The PDK used here is IHP SG13G2 with a modified .lib file: the timing, capacitance and power values were changed, while the .lef, .gds and wire RC files are unchanged. All results below are for the modified .lib, and differ from what the original PDK gives.

$ cat src/rtl/serial_subtractor_if.sv
// Handshake bundle for the bit-serial subtractor: operand channel in, result channel out.
// The slave modport is the subtractor itself; the master modport is its producer/consumer.
interface serial_subtractor_if #(
    parameter int WIDTH = 8
);
    logic             in_valid;
    logic             in_ready;
    logic [WIDTH-1:0] a;
    logic [WIDTH-1:0] b;
    logic             out_valid;
    logic             out_ready;
    logic [WIDTH-1:0] diff;
    logic             borrow_out;
    logic             busy;

    modport master (
        output in_valid,
        output a,
        output b,
        output out_ready,
        input  in_ready,
        input  out_valid,
        input  diff,
        input  borrow_out,
        input  busy
    );

    modport slave (
        input  in_valid,
        input  a,
        input  b,
        input  out_ready,
        output in_ready,
        output out_valid,
        output diff,
        output borrow_out,
        output busy
    );
endinterface

$ cat src/rtl/serial_subtractor.sv
// Bit-serial unsigned subtractor: diff = a - b, LSB first, one bit per clock,
// with a single borrow flop and valid/ready handshakes on both sides.
module serial_subtractor #(
    parameter int WIDTH = 8
) (
    input  logic                 clk,
    input  logic                 rst_n,
    serial_subtractor_if.slave   bus
);
    localparam int CNT_W = $clog2(WIDTH) + 1;

    typedef enum logic [1:0] {
        IDLE  = 2'd0,
        SHIFT = 2'd1,
        DONE  = 2'd2
    } state_t;

    state_t           r_state;
    state_t           w_state_next;

    logic [WIDTH-1:0] r_a_sh;
    logic [WIDTH-1:0] r_b_sh;
    logic [WIDTH-2:0] r_res;
    logic             r_borrow;
    logic [CNT_W-1:0] r_cnt;
    logic [WIDTH-1:0] r_diff;
    logic             r_borrow_out;

    logic             w_a0;
    logic             w_b0;
    logic             w_d;
    logic             w_borrow_next;
    logic [WIDTH-1:0] w_a_sh_next;
    logic [WIDTH-1:0] w_b_sh_next;
    logic [WIDTH-1:0] w_res_next;
    logic             w_last;

    logic             w_accept;
    logic             w_shift;
    logic             w_in_ready;
    logic             w_out_valid;
    logic             w_busy;

    // One full-subtractor cell on the current LSBs.
    assign w_a0          = r_a_sh[0];
    assign w_b0          = r_b_sh[0];
    assign w_d           = w_a0 ^ w_b0 ^ r_borrow;
    assign w_borrow_next = (~w_a0 & w_b0) | (~(w_a0 ^ w_b0) & r_borrow);
    assign w_last        = (r_cnt == CNT_W'(WIDTH - 1));

    // Operands shift right with zero fill; the result collects d at the MSB.
    // r_res keeps only the upper WIDTH-1 partial bits; the final bit is
    // merged in when the completed word is loaded into r_diff.
    genvar gi;
    generate
        for (gi = 0; gi < WIDTH - 1; gi++) begin : g_shift
            assign w_a_sh_next[gi] = r_a_sh[gi+1];
            assign w_b_sh_next[gi] = r_b_sh[gi+1];
            assign w_res_next[gi]  = r_res[gi];
        end
    endgenerate
    assign w_a_sh_next[WIDTH-1] = 1'b0;
    assign w_b_sh_next[WIDTH-1] = 1'b0;
    assign w_res_next[WIDTH-1]  = w_d;

    always_comb begin
        w_state_next = r_state;
        w_accept     = 1'b0;
        w_shift      = 1'b0;
        w_in_ready   = 1'b0;
        w_out_valid  = 1'b0;
        w_busy       = 1'b0;
        case (r_state)
            IDLE: begin
                w_in_ready = 1'b1;
                if (bus.in_valid) begin
                    w_accept     = 1'b1;
                    w_state_next = SHIFT;
                end
            end
            SHIFT: begin
                w_busy  = 1'b1;
                w_shift = 1'b1;
                if (w_last) begin
                    w_state_next = DONE;
                end
            end
            DONE: begin
                w_out_valid = 1'b1;
                if (bus.out_ready) begin
                    w_state_next = IDLE;
                end
            end
            default: begin
                w_state_next = IDLE;
            end
        endcase
    end

    always_ff @(posedge clk) begin
        if (!rst_n) begin
            r_state <= IDLE;
        end else begin
            r_state <= w_state_next;
        end
    end

    always_ff @(posedge clk) begin
        if (!rst_n) begin
            r_a_sh       <= '0;
            r_b_sh       <= '0;
            r_res        <= '0;
            r_borrow     <= 1'b0;
            r_cnt        <= '0;
            r_diff       <= '0;
            r_borrow_out <= 1'b0;
        end else if (w_accept) begin
            r_a_sh   <= bus.a;
            r_b_sh   <= bus.b;
            r_res    <= '0;
            r_borrow <= 1'b0;
            r_cnt    <= '0;
        end else if (w_shift) begin
            r_a_sh   <= w_a_sh_next;
            r_b_sh   <= w_b_sh_next;
            r_res    <= w_res_next[WIDTH-1:1];
            r_borrow <= w_borrow_next;
            r_cnt    <= r_cnt + CNT_W'(1);
            if (w_last) begin
                r_diff       <= w_res_next;
                r_borrow_out <= w_borrow_next;
            end
        end
    end

    // Result registers are not cleared on leaving DONE; they hold the last answer.
    assign bus.in_ready   = w_in_ready;
    assign bus.out_valid  = w_out_valid;
    assign bus.busy       = w_busy;
    assign bus.diff       = r_diff;
    assign bus.borrow_out = r_borrow_out;
endmodule

$ cat src/flat_wrapper.sv
// flat-port wrapper written by rule: the top's interface ports become plain ports
module serial_subtractor_flat 
#(
    parameter int WIDTH = 8
)
  (clk, rst_n, bus_in_valid, bus_a, bus_b, bus_out_ready, bus_in_ready, bus_out_valid, bus_diff, bus_borrow_out, bus_busy);
  serial_subtractor_if #(.WIDTH(WIDTH)) bus_i ();
  input  logic clk;
  input  logic rst_n;
  input wire logic [$bits(bus_i.in_valid)-1:0] bus_in_valid;
  input wire logic [$bits(bus_i.a)-1:0] bus_a;
  input wire logic [$bits(bus_i.b)-1:0] bus_b;
  input wire logic [$bits(bus_i.out_ready)-1:0] bus_out_ready;
  output wire logic [$bits(bus_i.in_ready)-1:0] bus_in_ready;
  output wire logic [$bits(bus_i.out_valid)-1:0] bus_out_valid;
  output wire logic [$bits(bus_i.diff)-1:0] bus_diff;
  output wire logic [$bits(bus_i.borrow_out)-1:0] bus_borrow_out;
  output wire logic [$bits(bus_i.busy)-1:0] bus_busy;
  assign bus_i.in_valid = bus_in_valid;
  assign bus_i.a = bus_a;
  assign bus_i.b = bus_b;
  assign bus_i.out_ready = bus_out_ready;
  assign bus_in_ready = bus_i.in_ready;
  assign bus_out_valid = bus_i.out_valid;
  assign bus_diff = bus_i.diff;
  assign bus_borrow_out = bus_i.borrow_out;
  assign bus_busy = bus_i.busy;
  serial_subtractor #(.WIDTH(WIDTH)) u_core (.clk(clk), .rst_n(rst_n), .bus(bus_i));
endmodule
$ cat config.mk
export PLATFORM = ihp-sg13g2
export DESIGN_NAME = serial_subtractor_flat
export DESIGN_NICKNAME = d
export VERILOG_FILES = /design/src/rtl/serial_subtractor_if.sv /design/src/rtl/serial_subtractor.sv /design/src/flat_wrapper.sv
export SDC_FILE = /design/constraint.sdc
export NUM_CORES = 1
export LEC_CHECK = 0
export ABC_CLOCK_PERIOD_IN_PS = 800
export BUFFER_PORTS_ARGS = -buffer_cell sg13g2_buf_4
export CORE_MARGIN = 22
export CORE_UTILIZATION = 40
export CTS_CLUSTER_SIZE = 5
export DETAILED_ROUTE_END_ITERATION = 10
export LIB_FILES = /design/modified/sg13g2_stdcell_typ_1p20V_25C.lib
export PLACE_DENSITY = 0.75
export SETUP_SLACK_MARGIN = 0.02
export SYNTH_ARGS = -nofsm -noshare
export SYNTH_HDL_FRONTEND = slang
export SYNTH_SLANG_ARGS = --single-unit
$ cat constraint.sdc
create_clock -name clk -period 0.8 [get_ports clk]
set_input_delay 0.04 -clock clk [delete_from_list [all_inputs] [get_ports clk]]
set_output_delay 0.04 -clock clk [all_outputs]
set_load 0.05 [all_outputs]
$ cat ihp-sg13g2_excerpts/config.mk
# From ihp-sg13g2/config.mk (excerpt)
# A value set with ?= is a default, which the design's own settings replace.
export DONT_USE_CELLS += \
sg13g2_lgcp_1 \
sg13g2_sighold \
sg13g2_slgcp_1 \
sg13g2_dfrbp_2
export IO_PLACER_V ?= Metal2
export IO_PLACER_H ?= Metal3
export MIN_ROUTING_LAYER    ?= Metal2
export MAX_ROUTING_LAYER    ?= Metal5
$ cat ihp-sg13g2_excerpts/tech.lef
# From ihp-sg13g2/lef/sg13g2_tech.lef (excerpt)
LAYER Metal1
  TYPE ROUTING ;
  DIRECTION HORIZONTAL ;
  PITCH 0.42 ;
  WIDTH 0.16 ;
END Metal1
LAYER Metal2
  TYPE ROUTING ;
  DIRECTION VERTICAL ;
  PITCH 0.48 ;
  WIDTH 0.20 ;
END Metal2
LAYER Metal3
  TYPE ROUTING ;
  DIRECTION HORIZONTAL ;
  PITCH 0.42 ;
  WIDTH 0.20 ;
END Metal3
LAYER Metal4
  TYPE ROUTING ;
  DIRECTION VERTICAL ;
  PITCH 0.48 ;
  WIDTH 0.20 ;
END Metal4
LAYER Metal5
  TYPE ROUTING ;
  DIRECTION HORIZONTAL ;
  PITCH 0.42 ;
  WIDTH 0.20 ;
END Metal5
# From ihp-sg13g2/lef/sg13g2_stdcell.lef (excerpt)
SITE CoreSite
  CLASS CORE ;
  SIZE 0.48 BY 3.78 ;
END CoreSite
$ cat ihp-sg13g2_excerpts/setRC.tcl
# From ihp-sg13g2/setRC.tcl (excerpt)
# kohm/um and pF/um, for estimates until the routed wires are extracted.
set_layer_rc -layer Metal2 -resistance 2.53519E-03 -capacitance 1.69121E-04
set_layer_rc -layer Metal3 -resistance 1.54329E-03 -capacitance 1.82832E-04
set_layer_rc -layer Metal4 -resistance 6.31424E-04 -capacitance 1.66454E-04
set_layer_rc -layer Metal5 -resistance 6.84051E-04 -capacitance 8.57431E-05
set_wire_rc -signal -resistance 2.07259E-03 -capacitance 1.73072E-04
set_wire_rc -clock -resistance 2.48603E-03 -capacitance 1.44812E-04
$ cat ihp-sg13g2_excerpts/modified/cells.lib
/* Modified .lib (not the original IHP SG13G2 values) */
/* Excerpt of the modified library that the flow read. Cells: for some kinds of gate, the type with
   the most instances after synthesis of run 1. Some cells of the worst setup path after synthesis
   of run 1 are included. Delay tables are given for some arcs of that path, cut to the rows and
   columns near its slews and loads. Further tables are examples, with their first few index points
   only. Everything else is left out. */
/* /design/modified/sg13g2_stdcell_typ_1p20V_25C.lib (modified) */
library (sg13g2_stdcell_typ_1p20V_25C) {
  delay_model : table_lookup;
  capacitive_load_unit (1,pf);
  leakage_power_unit : "1pW";
  time_unit : "1ns";
  voltage_unit : "1V";
  nom_voltage : 1.2;
  power_lut_template (POWER_7x7ds1) {
    variable_1 : input_transition_time;
    variable_2 : total_output_net_capacitance;
  }
  lu_table_template (TIMING_DELAY_7x7ds1) {
    variable_1 : input_net_transition;
    variable_2 : total_output_net_capacitance;
  }
  power_lut_template (passive_POWER_7x1ds1) {
    variable_1 : input_transition_time;
  }
  cell (sg13g2_a21oi_1) {
    area : 9.072;
    cell_leakage_power : 122.49;
    pin (Y) {
      direction : "output";
      function : "!((A1*A2)+B1)";
      timing () {
        related_pin : "A1";
        timing_sense : negative_unate;
        timing_type : combinational;
        cell_rise (TIMING_DELAY_7x7ds1) {
          index_1 ("0.0186, 0.0966, 0.174");
          index_2 ("0.001, 0.0234, 0.039");
          values ( \
            "0.0347135, 0.13224, 0.198865", \
            "0.0537594, 0.15626, 0.223198", \
            "0.0641851, 0.176454, 0.244244" \
          );
        }
      }
      internal_power () {
        related_pin : "B1";
        rise_power (POWER_7x7ds1) {
          index_1 ("0.0186, 0.0966");
          index_2 ("0.001, 0.0234");
          values ( \
            "0.00213864, 0.00256534", \
            "0.00208195, 0.00232801" \
          );
        }
      }
    }
    pin (A1) {
      direction : "input";
      capacitance : 0.00310434;
    }
    pin (A2) {
      direction : "input";
      capacitance : 0.00314097;
    }
    pin (B1) {
      direction : "input";
      capacitance : 0.00296464;
    }
  }
  cell (sg13g2_and2_1) {
    area : 9.072;
    cell_leakage_power : 143.114;
    pin (X) {
      direction : "output";
      function : "(A*B)";
      timing () {
        related_pin : "A";
        timing_sense : positive_unate;
        timing_type : combinational;
        cell_rise (TIMING_DELAY_7x7ds1) {
          index_1 ("0.0186, 0.0966");
          index_2 ("0.001, 0.0234, 0.039");
          values ( \
            "0.0404415, 0.0824, 0.109059", \
            "0.0600772, 0.102629, 0.129242" \
          );
        }
      }
    }
    pin (A) {
      direction : "input";
      capacitance : 0.00231373;
    }
    pin (B) {
      direction : "input";
      capacitance : 0.00230787;
    }
  }
  cell (sg13g2_buf_1) {
    area : 7.2576;
    cell_leakage_power : 68.3965;
    pin (X) {
      direction : "output";
      function : "A";
    }
    pin (A) {
      direction : "input";
      capacitance : 0.00248973;
    }
  }
  cell (sg13g2_buf_2) {
    area : 9.072;
    pin (X) {
      direction : "output";
      function : "A";
      timing () {
        related_pin : "A";
        timing_sense : positive_unate;
        timing_type : combinational;
        cell_rise (TIMING_DELAY_7x7ds1) {
          index_1 ("0.0186, 0.0966");
          index_2 ("0.001, 0.0468, 0.078");
          values ( \
            "0.035323, 0.0795073, 0.107079", \
            "0.0589103, 0.103775, 0.131317" \
          );
        }
      }
    }
    pin (A) {
      direction : "input";
      capacitance : 0.00288119;
    }
  }
  cell (sg13g2_dfrbpq_1) {
    area : 48.9888;
    cell_leakage_power : 408.413;
    pin (Q) {
      direction : "output";
      function : "IQ";
      timing () {
        related_pin : "CLK";
        timing_sense : non_unate;
        timing_type : rising_edge;
        cell_fall (TIMING_DELAY_7x7ds1) {
          index_1 ("0.0186, 0.0966");
          index_2 ("0.001, 0.0234, 0.039");
          values ( \
            "0.126514, 0.171477, 0.199859", \
            "0.157353, 0.202419, 0.230914" \
          );
        }
      }
    }
    pin (CLK) {
      direction : "input";
      capacitance : 0.00207726;
      internal_power () {
        rise_power (passive_POWER_7x1ds1) {
          index_1 ("0.0186, 0.0966, 0.174");
          values ( \
            "0.00938978, 0.00906142, 0.00908386" \
          );
        }
      }
    }
    pin (D) {
      direction : "input";
      capacitance : 0.00106471;
    }
    pin (RESET_B) {
      direction : "input";
      capacitance : 0.00381499;
    }
    ff (IQ,IQN) {
      clear : "RESET_B'";
      clocked_on : "CLK";
      next_state : "D";
    }
  }
  cell (sg13g2_inv_1) {
    area : 5.4432;
    cell_leakage_power : 73.7137;
    pin (Y) {
      direction : "output";
      function : "!(A)";
      timing () {
        related_pin : "A";
        timing_sense : negative_unate;
        timing_type : combinational;
        cell_rise (TIMING_DELAY_7x7ds1) {
          index_1 ("0.0186, 0.0966, 0.174");
          index_2 ("0.001, 0.0234, 0.039");
          values ( \
            "0.020976, 0.0865948, 0.1307", \
            "0.0406301, 0.129927, 0.175789", \
            "0.0504485, 0.164251, 0.215462" \
          );
        }
      }
    }
    pin (A) {
      direction : "input";
      capacitance : 0.00240866;
    }
  }
  cell (sg13g2_nand2_1) {
    area : 7.2576;
    cell_leakage_power : 62.5591;
    pin (Y) {
      direction : "output";
      function : "!(A*B)";
      timing () {
        related_pin : "B";
        timing_sense : negative_unate;
        timing_type : combinational;
        cell_fall (TIMING_DELAY_7x7ds1) {
          index_1 ("0.3294, 0.6408, 1.263");
          index_2 ("0.001, 0.0234");
          values ( \
            "0.0997197, 0.267393", \
            "0.126063, 0.353479", \
            "0.163497, 0.480759" \
          );
        }
      }
      internal_power () {
        related_pin : "B";
        rise_power (POWER_7x7ds1) {
          index_1 ("0.0186, 0.0966");
          index_2 ("0.001, 0.0234");
          values ( \
            "0.00128516, 0.00138236", \
            "0.00118465, 0.00129268" \
          );
        }
      }
    }
    pin (A) {
      direction : "input";
      capacitance : 0.0031168;
    }
    pin (B) {
      direction : "input";
      capacitance : 0.00321637;
    }
  }
  cell (sg13g2_nor2_1) {
    area : 7.2576;
    cell_leakage_power : 88.7281;
    pin (Y) {
      direction : "output";
      function : "!(A+B)";
      timing () {
        related_pin : "B";
        timing_sense : negative_unate;
        timing_type : combinational;
        cell_rise (TIMING_DELAY_7x7ds1) {
          index_1 ("0.0186, 0.0966, 0.174");
          index_2 ("0.039, 0.0648, 0.108");
          values ( \
            "0.201222, 0.316823, 0.510462", \
            "0.228837, 0.344883, 0.538848", \
            "0.255785, 0.371775, 0.56569" \
          );
        }
      }
    }
    pin (A) {
      direction : "input";
      capacitance : 0.0022501;
    }
    pin (B) {
      direction : "input";
      capacitance : 0.0021601;
    }
  }
  cell (sg13g2_o21ai_1) {
    area : 9.072;
    cell_leakage_power : 96.2464;
    pin (Y) {
      direction : "output";
      function : "!((A1+A2)*B1)";
      timing () {
        related_pin : "A1";
        timing_sense : negative_unate;
        timing_type : combinational;
        cell_rise (TIMING_DELAY_7x7ds1) {
          index_1 ("0.0186, 0.0966");
          index_2 ("0.001, 0.0234");
          values ( \
            "0.062831, 0.210209", \
            "0.0896274, 0.24067" \
          );
        }
      }
    }
    pin (A1) {
      direction : "input";
      capacitance : 0.00242752;
    }
    pin (A2) {
      direction : "input";
      capacitance : 0.00240523;
    }
    pin (B1) {
      direction : "input";
      capacitance : 0.00231093;
    }
  }
  cell (sg13g2_tiehi) {
    area : 7.2576;
    cell_leakage_power : 34.8397;
    pin (L_HI) {
      direction : "output";
      function : "1";
    }
  }
  cell (sg13g2_xnor2_1) {
    area : 14.5152;
    cell_leakage_power : 122.703;
    pin (Y) {
      direction : "output";
      function : "!(A^B)";
      timing () {
        related_pin : "A";
        timing_sense : non_unate;
        timing_type : combinational;
        cell_rise (TIMING_DELAY_7x7ds1) {
          index_1 ("0.0186, 0.0966, 0.174");
          index_2 ("0.001, 0.0234, 0.039");
          values ( \
            "0.0565719, 0.193872, 0.287401", \
            "0.0852153, 0.227326, 0.321234", \
            "0.103009, 0.256222, 0.350941" \
          );
        }
      }
    }
    pin (A) {
      direction : "input";
      capacitance : 0.00550935;
    }
    pin (B) {
      direction : "input";
      capacitance : 0.00498654;
    }
  }
}
# results with the modified .lib
# Yosys cells after proc, flatten, opt, wreduce, memory -nomap -nowiden
# Index checks and enable logic that the tools add are counted.
[word_totals]
word_cells = 42
out_inout_bits = 12
ff_bits = 39
in_bits = 20
[classes]
reduce_logical = 5
eq_ne = 6
n_addsub = 1
bitwise = 9
muxes = 13
[ops]
columns = ["operator", "count"]
rows = [
  ["8-bit 2-to-1 mux", 4],
  ["2-bit 2-to-1 mux", 3],
  ["2-bit case mux with 3 select lines", 1],
  ["3-bit AND reduction", 2],
  ["1-bit 2-to-1 mux", 5],
  ["4-bit by 1-bit adder with 4-bit output, second input constant", 1],
  ["4-bit by 3-bit equality test with 1-bit output, second input constant", 1],
  ["2-bit != test, second input constant", 2],
  ["1-bit NOT", 4],
  ["1-bit bitwise AND", 2],
  ["2-bit by 1-bit equality test with 1-bit output, second input constant", 1],
  ["2-bit equality test, second input constant", 1],
  ["2-bit zero test", 1],
  ["2-bit by 1-bit != test with 1-bit output, second input constant", 1],
  ["2-bit nonzero test", 1],
  ["2-bit OR reduction", 1],
  ["1-bit XOR", 2],
  ["1-bit bitwise OR", 1],
]

# Depth between registers and ports, before layout
# Gate-level depths: netlist of run 1.
[depth]
word_depth = 4
mapped_depth = 6
depth_no_buf = 5

# Worst setup path after synthesis of run 1
# Ideal clock, no wire load.
[synth_timing]
path_type = "reg-to-reg"
start = "register u_core.r_state[0]"
end = "register u_core.r_cnt[1]"
synth_period_minus_slack_ns = 0.920
stages_incl_launch_ff = 6
t_arrival_ns = 0.825
setup_time_ns = 0.095
path_slack_ns = -0.120
required_ns = 0.705
path_buffers = 1
path_cell_list = "dfrbpq_1 nor2_1 nand2_1 nand2_1 buf_2 nor2_1"
[synth_between]
elab_chain_cells = 3
elab_cells_between_ends = 5
cone_classes = "eq/ne (1); mux (2); reduce/logical (2)"
[synth_rtl]
columns = ["item", "line", "source"]
rows = [
  ["start: declaration", "serial_subtractor.sv:18", "state_t r_state;"],
  ["start signal: assignment", "serial_subtractor.sv:104", "r_state <= w_state_next;"],
  ["2-bit zero test", "serial_subtractor.sv:73", "case (r_state)"],
  ["1-bit 2-to-1 mux", "serial_subtractor.sv:73", ""],
  ["2-bit OR reduction (no source line)", "-", ""],
  ["end signal: assignment", "serial_subtractor.sv:128", "r_cnt <= r_cnt + CNT_W'(1);"],
  ["end: declaration", "serial_subtractor.sv:25", "logic [CNT_W-1:0] r_cnt;"],
]
# Parallel ways exist; a longest one is shown, timed or not.
# A chain may end at the register's enable or synchronous reset.

# Final worst setup path of run 1
[layout_timing]
start = "register u_core.r_state[1]"
end = "register u_core.r_diff[2] (netlist: u_core.bus.diff[2])"
[layout_between]
elab_chain_cells = 4
elab_cells_between_ends = 6
cone_classes = "eq/ne (1); mux (2); bitwise (1); reduce/logical (2)"
[layout_rtl]
columns = ["item", "line", "source"]
rows = [
  ["2-bit zero test", "serial_subtractor.sv:73", ""],
  ["1-bit 2-to-1 mux", "serial_subtractor.sv:73", ""],
  ["1-bit NOT (no source line)", "-", ""],
  ["3-bit AND reduction (no source line) (*)", "-", ""],
  ["end signal: assignment", "serial_subtractor.sv:130", "r_diff <= w_res_next;"],
  ["end: declaration", "serial_subtractor.sv:26", "logic [WIDTH-1:0] r_diff;"],
]
# Every way passes the cells marked *; elsewhere a longest branch is shown, timed or not.

# The excerpt's cells in the synthesized netlist of run 1
[synth_cell_usage]
columns = ["cell_type", "count", "area_um2"]
rows = [
  ["nand2_1", 45, 326.6],
  ["dfrbpq_1", 39, 1910.6],
  ["a21oi_1", 36, 326.6],
  ["buf_1", 7, 50.8],
  ["o21ai_1", 6, 54.4],
  ["nor2_1", 5, 36.3],
  ["xnor2_1", 4, 58.1],
  ["buf_2", 4, 36.3],
  ["inv_1", 4, 21.8],
  ["and2_1", 1, 9.1],
  ["tiehi", 1, 7.3],
  ["other types (10)", 35, 371.4],
  ["total", 187, 3209.1],
]

# Worst setup path after synthesis of run 1, arc by arc
# Ideal clock, no wire load.
[synth_path_start]
path_type = "reg-to-reg"
launch_clk_at_ns = 0.0000
[synth_arcs]
columns = ["cell_type", "pins", "edge_in_out", "input_transition_ns", "load_pF", "cell_delay_ns"]
rows = [
  ["dfrbpq_1", "CLK -> Q", "rise -> fall", 0.0000, 0.0102, 0.1376],
  ["nor2_1", "B -> Y", "fall -> rise", 0.0335, 0.0589, 0.2957],
  ["nand2_1", "B -> Y", "rise -> fall", 0.3839, 0.0124, 0.1950],
  ["nand2_1", "B -> Y", "fall -> rise", 0.1367, 0.0074, 0.0924],
  ["buf_2", "A -> X", "rise -> rise", 0.0700, 0.0288, 0.0779],
  ["nor2_1", "A -> Y", "rise -> fall", 0.0441, 0.0011, 0.0265],
]
[synth_capture]
t_arrival_ns = 0.8250
required_ns = 0.7048
path_slack_ns = -0.1202

# results with the modified .lib
==> flow_metrics.tcl, run 1 <==
set metrics [dict create \
    ys_ff_latch 39 \
    numPortBuffers 31 \
    routed_wl_um 5760 \
    io_pins 32 \
    drv_fanout 0 \
    slowest_stage "dfrbpq_1" \
    via_per_inst 5.28 \
    fin_crit_ns 0.758 \
    initial_core_util_pct 41.4 \
    final_cell_mix "buf_4 (43), nand2_1 (42), dfrbpq_1 (39), tiehi (39), a21oi_1 (35)" \
    die_x_um 134 \
    cts_tree "built" \
    relSlewSlack_pct 92.7 \
    drive_gt1_share_pct 20.2 \
    switching_share_pct 16.4 \
    htreeDepth 3 \
    synthFlopType "dfrbpq_1" \
    wire_per_inst_um 20.4 \
    dieArea_um2 17800 \
    crit_chain "nand2b_2 > nor4_2 > buf_4 > buf_2 > nand2b_1 > a21oi_2" \
    drv_slew 0 \
    grtUsagemetal3_pct 7.49 \
    r2r-start "u_core.r_state[1]" \
    peakVddDrop_uv 10700 \
    metal3_length_um 2440 \
    hp-class "in2reg" \
    avgSynthCellArea_um2 17.2 \
    ys_warn_count 1 \
    place_area_um2 4030 \
    p_sw_mw 0.555 \
    cts_root_buf "buf_4" \
    rows 23 \
    min_period_over_period_pct 94.7 \
    first_pass_iters 4 \
    clkTransAtPathRegs_ns 0.02 \
    power_density_nw_per_um2 798 \
    nFillCells 454 \
    startpoint "u_core.r_state[1]" \
    p_clk_share_pct 22.7 \
    antenna_left 0 \
    drtIter0Drc 105 \
    dr_total_vias 1489 \
    power.internal_mw 2.83 \
    top_usage_layer "Metal2" \
    metal2_usage_pct 12.4 \
    final_area_um2 4240 \
    clock_path_buffers 2 \
    power_mw 3.39 \
    cp.arrival_ns 0.79 \
    ys_seq_area_share_pct 59.5 \
    grt_max_degree 9 \
    status "completed" \
    wl_metal2_um 3150 \
    core_area_um2 7760 \
    setup_violations 0 \
    p_seq_share_pct 69.2 \
    clk_latency_ns 0.13 \
    syn2layout_area_growth_pct 32.2 \
    hold_violations 0 \
    grt_pass1_vias 1502 \
    critPathLaunchType "flop" \
    required_ns 0.83 \
    grt_usage_pct 4.84 \
    tap_cells 0 \
    die_height_um 134 \
    syn_inst 187 \
    p_comb_share_pct 8.1 \
    final_common_cell "buf_4" \
    wl_metal4_um 173 \
    grt_use_metal4_pct 0.107 \
    critPathMaxStageDelay_ns 0.14 \
    p_leak_nw 152 \
    final_net_count 303 \
    synth_area_um2 3210 \
    dp_hpwl_um 4520 \
    critPathCaptureType "flop" \
    grt_pass1_wl_um 9270 \
    ys_types 21 \
    antenna_found_initial 0 \
    final.setup_skew_ns 0.00268 \
    rsz0062_at_grt "true" \
    fin_worst_hold_slack_ns 0.0295 \
    min_from "rst_n" \
    path_class "reg2reg" \
    tightest_slew_ns 0.183 \
    drc_errors 0 \
    cts_sinks 39 \
    numCtsBuffers 9 \
    n_antenna_cell 0 \
    timing.fmax_mhz 1320 \
    cp_max_fo 4 \
    grt_remaining_overflow 0 \
    place_congestion 0.500 \
    cap_violations 0 \
]
[registers in the layout, indices dropped and copies added, names as in the netlist]
signal / flops
u_core.bus.borrow_out: 1
u_core.bus.diff: 8
u_core.r_a_sh: 8
u_core.r_b_sh: 8
u_core.r_borrow: 1
u_core.r_cnt: 4
u_core.r_res: 7
u_core.r_state: 2
[synth_stat cells, types with 2 or more instances]
master	n	area, um2
nand2_1	45	327
dfrbpq_1	39	1910
a21oi_1	36	327
a22oi_1	14	152
nand2b_1	9	81.6
buf_1	7	50.8
o21ai_1	6	54.4
nor2_1	5	36.3
buf_2	4	36.3
inv_1	4	21.8
xnor2_1	4	58.1
nor2b_1	3	27.2
nand3_1	2	18.1
nand4_1	2	21.8
[layout make-up]
type                            count  area, um2  share of cell area [%]
Clock inverter                      1       5.44                   0.128
Tie cell                           39        283                    6.67
Sequential cell                    39       1910                    45.0
Multi-Input combinational cell    130       1180                    27.9
Inverter                            5       29.0                   0.684
Clock buffer                        9        131                    3.08
Timing Repair Buffer               59        700                    16.5
[critical path: cells and delay by family, from the launching register on]
family | cells | cell delay [ns]
DFF | 1 | 0.14
and+or+nand+nor | 3 | 0.34
AOI/OAI and AO/OA | 1 | 0.04
buffers and inverters | 2 | 0.14
[stage by stage]
step	setup slack (ns)	util [%]	TNS, ns	instances
4_1_cts	0.0254	53.9	0	278
3_5_place_dp	-0.0304	51.9	-0.118	268
5_1_grt	-0.00278	54.7	-0.00278	282
6_report	0.0421	54.7	0	282
2_1_floorplan	0.0446	-	0	225
3_3_place_gp	0.0287	51.9	0	268
[routing by layer]
metal   part of all wire (%)  up-vias
Metal1                     -      820
Metal2                    55      639
Metal3                    42       30
Metal4                   3.0        0
Metal5                     0        -
[repair_timing]
item / 4_1_cts / 5_1_grt
gates resized for setup: 2 / 8
hold buffers: 0 / 0
cloned: 0 / 0
pin swaps: 2 / 2
endpoints found under the setup margin: 10 / 23
setup buffers: 0 / 4
[final timing paths]
check                                           to  slack [ns]  cells past startpoint
worst min register to register    u_core.r_b_sh[2]        0.24                      2
worst min-delay path             u_core.r_state[1]        0.03                      3
worst max-delay path            u_core.bus.diff[2]        0.04                      6
worst max register to register  u_core.bus.diff[2]        0.04                      6
[cells by family (layout without fill, tap and decap cells)]
group / Yosys count / count (layout) / share of synthesized area, %
simple gates: 69 / 69 / 17.0
other cells: 1 / 39 / 0.226
flops: 39 / 39 / 59.5
compound gates: 56 / 56 / 16.6
xor+xnor: 5 / 5 / 2.26
buf+inv: 17 / 74 / 4.35
[power by group through the flow]
| stage | combinational (mW) | sequential (mW) | clock (mW) |
|---|---|---|---|
| 2_1_floorplan | 0.155 | 2.35 | 0 |
| 3_3_place_gp | 0.257 | 2.36 | 0 |
| 3_5_place_dp | 0.263 | 2.36 | 0 |
| 4_1_cts | 0.266 | 2.34 | 0.805 |
| 5_1_grt | 0.309 | 2.35 | 0.867 |
| 6_report | 0.276 | 2.34 | 0.768 |
Power figures use the tool's default switching activity.
==> inputs of run 2 (changes only) <==
--- a/config.mk
+++ b/config.mk
@@ -5,6 +5,7 @@
 export SDC_FILE = /design/constraint.sdc
 export NUM_CORES = 1
 export LEC_CHECK = 0
+export ABC_AREA = 1
 export ABC_CLOCK_PERIOD_IN_PS = 800
 export BUFFER_PORTS_ARGS = -buffer_cell sg13g2_buf_4
 export CORE_MARGIN = 22
@@ -12,7 +13,7 @@
 export CTS_CLUSTER_SIZE = 5
 export DETAILED_ROUTE_END_ITERATION = 10
 export LIB_FILES = /design/modified/sg13g2_stdcell_typ_1p20V_25C.lib
-export PLACE_DENSITY = 0.75
+export PLACE_DENSITY = 0.74
 export SETUP_SLACK_MARGIN = 0.02
 export SYNTH_ARGS = -nofsm -noshare
 export SYNTH_HDL_FRONTEND = slang
# results with the modified .lib
==> flow_metrics.tcl, run 2 <==
set metrics [dict create \
    metal3_length_um 2380 \
    n_antenna_cell 0 \
    wire_per_inst_um 20.1 \
    synth.top_cell.area_share_pct 56.4 \
    timing.fmax_mhz 1400 \
    critPathCaptureType "primary output" \
    rsz0062_at_grt "false" \
    cap_violations 0 \
    p_leak_nw 172 \
    grt_pass1_wl_um 9060 \
    path_class "reg2out" \
    cts_sinks 39 \
    place_ws_ns 0.0438 \
    numCtsBuffers 9 \
    clk_latency_ns 0.14 \
    ys_seq_area_share_pct 56.4 \
    nFillCells 509 \
    tap_cells 0 \
    syn_inst 196 \
    setup_slack_ns 0.0847 \
    top_usage_layer "Metal2" \
    rows 24 \
    cp_max_fo 8 \
    avgSynthCellArea_um2 17.3 \
    setup_violations 0 \
    p_seq_share_pct 68.8 \
    dieArea_um2 18500 \
    switching_share_pct 16.8 \
    power_density_nw_per_um2 799 \
    ys_ff_latch 39 \
    crit_top_cell "buf_2" \
    place_congestion 0.507 \
    holdPathEnd "u_core.bus.diff[7]" \
    worstReg2RegEnd "u_core.bus.diff[3]" \
    die_x_um 136 \
    power_mw 3.41 \
    initial_core_util_pct 40.7 \
    drtIter0Drc 59 \
    ys_warn_count 1 \
    ctsHoldBuffers 0 \
    min_period_over_period_pct 89.4 \
    holdPathStages 2 \
    final_common_cell "buf_4" \
    drv_slew 0 \
    p_comb_share_pct 8.3 \
    synthTopCellsByArea "dfrbpq_1 (56%), nor2_1 (8.6%), a21oi_1 (5.4%)" \
    hp-class "in2reg" \
    yosysTopAreaCell "dfrbpq_1" \
    metal2_usage_pct 12.2 \
    power.internal_mw 2.84 \
    syn2layout_area_growth_pct 26.0 \
    routed_wl_um 5720 \
    grt_use_metal4_pct 0 \
    rr_worst_depth 6 \
    drv_fanout 0 \
    antenna_left 0 \
    placed_cells 271 \
    first_pass_iters 4 \
    r2r-start "u_core.r_state[0]" \
    tightest_slew_ns 0.143 \
    grt_pass1_vias 1478 \
    slowest_stage "dfrbpq_1" \
    final_net_count 306 \
    grt_remaining_overflow 0 \
    relSlewSlack_pct 94.3 \
    grtUsagemetal3_pct 7.11 \
    drive_gt1_share_pct 24.9 \
    grt_max_degree 9 \
    final.setup_skew_ns 0.00271 \
    critPathLaunchType "flop" \
    critPathMaxStageDelay_ns 0.18 \
    rrSetupSlack_ns 0.10 \
    io_pins 32 \
    core_area_um2 8320 \
    numPortBuffers 31 \
    peakVddDrop_uv 5170 \
    wl_metal4_um 70 \
    required_ns 0.76 \
    via_per_inst 4.99 \
    cts_tree "built" \
    min_from "rst_n" \
    wl_metal2_um 3270 \
    cts_root_buf "buf_4" \
    p_clk_share_pct 23.0 \
    drc_errors 0 \
    synth_area_um2 3390 \
    synthFlopType "dfrbpq_1" \
    crit_chain "nor2b_2 > buf_2 > buf_2 > buf_4" \
    synth_common_cells "nor2_1 (40), dfrbpq_1 (39), a21oi_1 (20), a22oi_1 (16)" \
    dp_hpwl_um 4530 \
    clock_path_buffers 2 \
    status "completed" \
    stdcell_count 285 \
    p_sw_mw 0.572 \
    fin_worst_hold_slack_ns 0.0274 \
    htreeDepth 3 \
    fin_crit_ns 0.715 \
    clkTransAtPathRegs_ns 0.02 \
    tns_ns 0 \
    yosysMostFrequentCell "nor2_1" \
    die_height_um 136 \
    ys_types 19 \
    final_cell_mix "buf_4 (41), nor2_1 (40), dfrbpq_1 (39), tiehi (39), a21oi_1 (20)" \
    dr_total_vias 1423 \
    grt_usage_pct 4.67 \
    antenna_found_initial 0 \
    hold_violations 0 \
    cp.arrival_ns 0.68 \
]
## run 2: timing repair
action / 4_1_cts / 5_1_grt
hold endpoints to repair: 0 / 0
resized for setup: 1 / 0
pin swaps: 0 / 1
setup buffers: 0 / 4
setup endpoints to repair: 1 / 2
## run 2: final cells by class
| type | count | area (um2) | area share (%) |
|---|---|---|---|
| flip-flops and latches | 39 | 1910 | 44.8 |
| inverters | 6 | 43.5 | 1.02 |
| tie cells | 39 | 283 | 6.63 |
| clock inverters | 1 | 5.44 | 0.128 |
| multi-input cells | 140 | 1280 | 30.1 |
| clock buffers | 9 | 131 | 3.06 |
| repair buffers | 51 | 610 | 14.3 |
## run 2: critical path, delay by kind of cell, from the launching register on
family        cells  cell delay, ns
flops             1            0.18
simple gates      1            0.11
buf+inv           3            0.25
## run 2: cells by family (layout without fill, tap and decap cells)
| family | count (synthesis) | count (layout) | synth area share, % |
|---|---|---|---|
| and+or+nand+nor | 96 | 96 | 24.0 |
| other | 1 | 39 | 0.214 |
| AOI/OAI and AO/OA | 44 | 44 | 13.9 |
| buffers and inverters | 16 | 67 | 5.46 |
| DFF | 39 | 39 | 56.4 |
## run 2: power by group through the flow
| stage | logic, mW | clock network (mW) | registers (mW) |
|---|---|---|---|
| after floorplan | 0.187 | 0 | 2.35 |
| after global placement | 0.264 | 0 | 2.36 |
| after detailed placement | 0.269 | 0 | 2.36 |
| after CTS | 0.271 | 0.821 | 2.34 |
| after global routing | 0.314 | 0.897 | 2.35 |
| final | 0.282 | 0.783 | 2.34 |
## run 2: routing by layer
layer   share of wire, %  vias to the layer above
Metal3                42                       14
Metal4               1.2                        0
Metal5                 0                        -
Metal2                57                      589
Metal1                 -                      820
## run 2: through the flow
step / utilization [%] / instance area, um2
finish: 51.3 / 4270
detailed placement: 49.2 / 4090
global placement: 49.2 / 4090
CTS: 50.9 / 4230
floorplan: - / 3660
global route: 51.3 / 4270
## run 2: worst max-delay path by stage
stage | from | end | slack (ns) | cells after the start
global placement | u_core.r_state[0] | u_core.r_b_sh[3] | 0.09 | 5
floorplan | u_core.r_state[1] | u_core.r_b_sh[0] | 0.08 | 7
detailed placement | u_core.r_state[0] | u_core.r_a_sh[6] | 0.04 | 5
global route | u_core.r_state[0] | u_core.r_cnt[3] | 0.02 | 6
CTS | u_core.r_state[0] | bus_busy | 0.04 | 4
finish | u_core.r_state[0] | bus_busy | 0.08 | 4
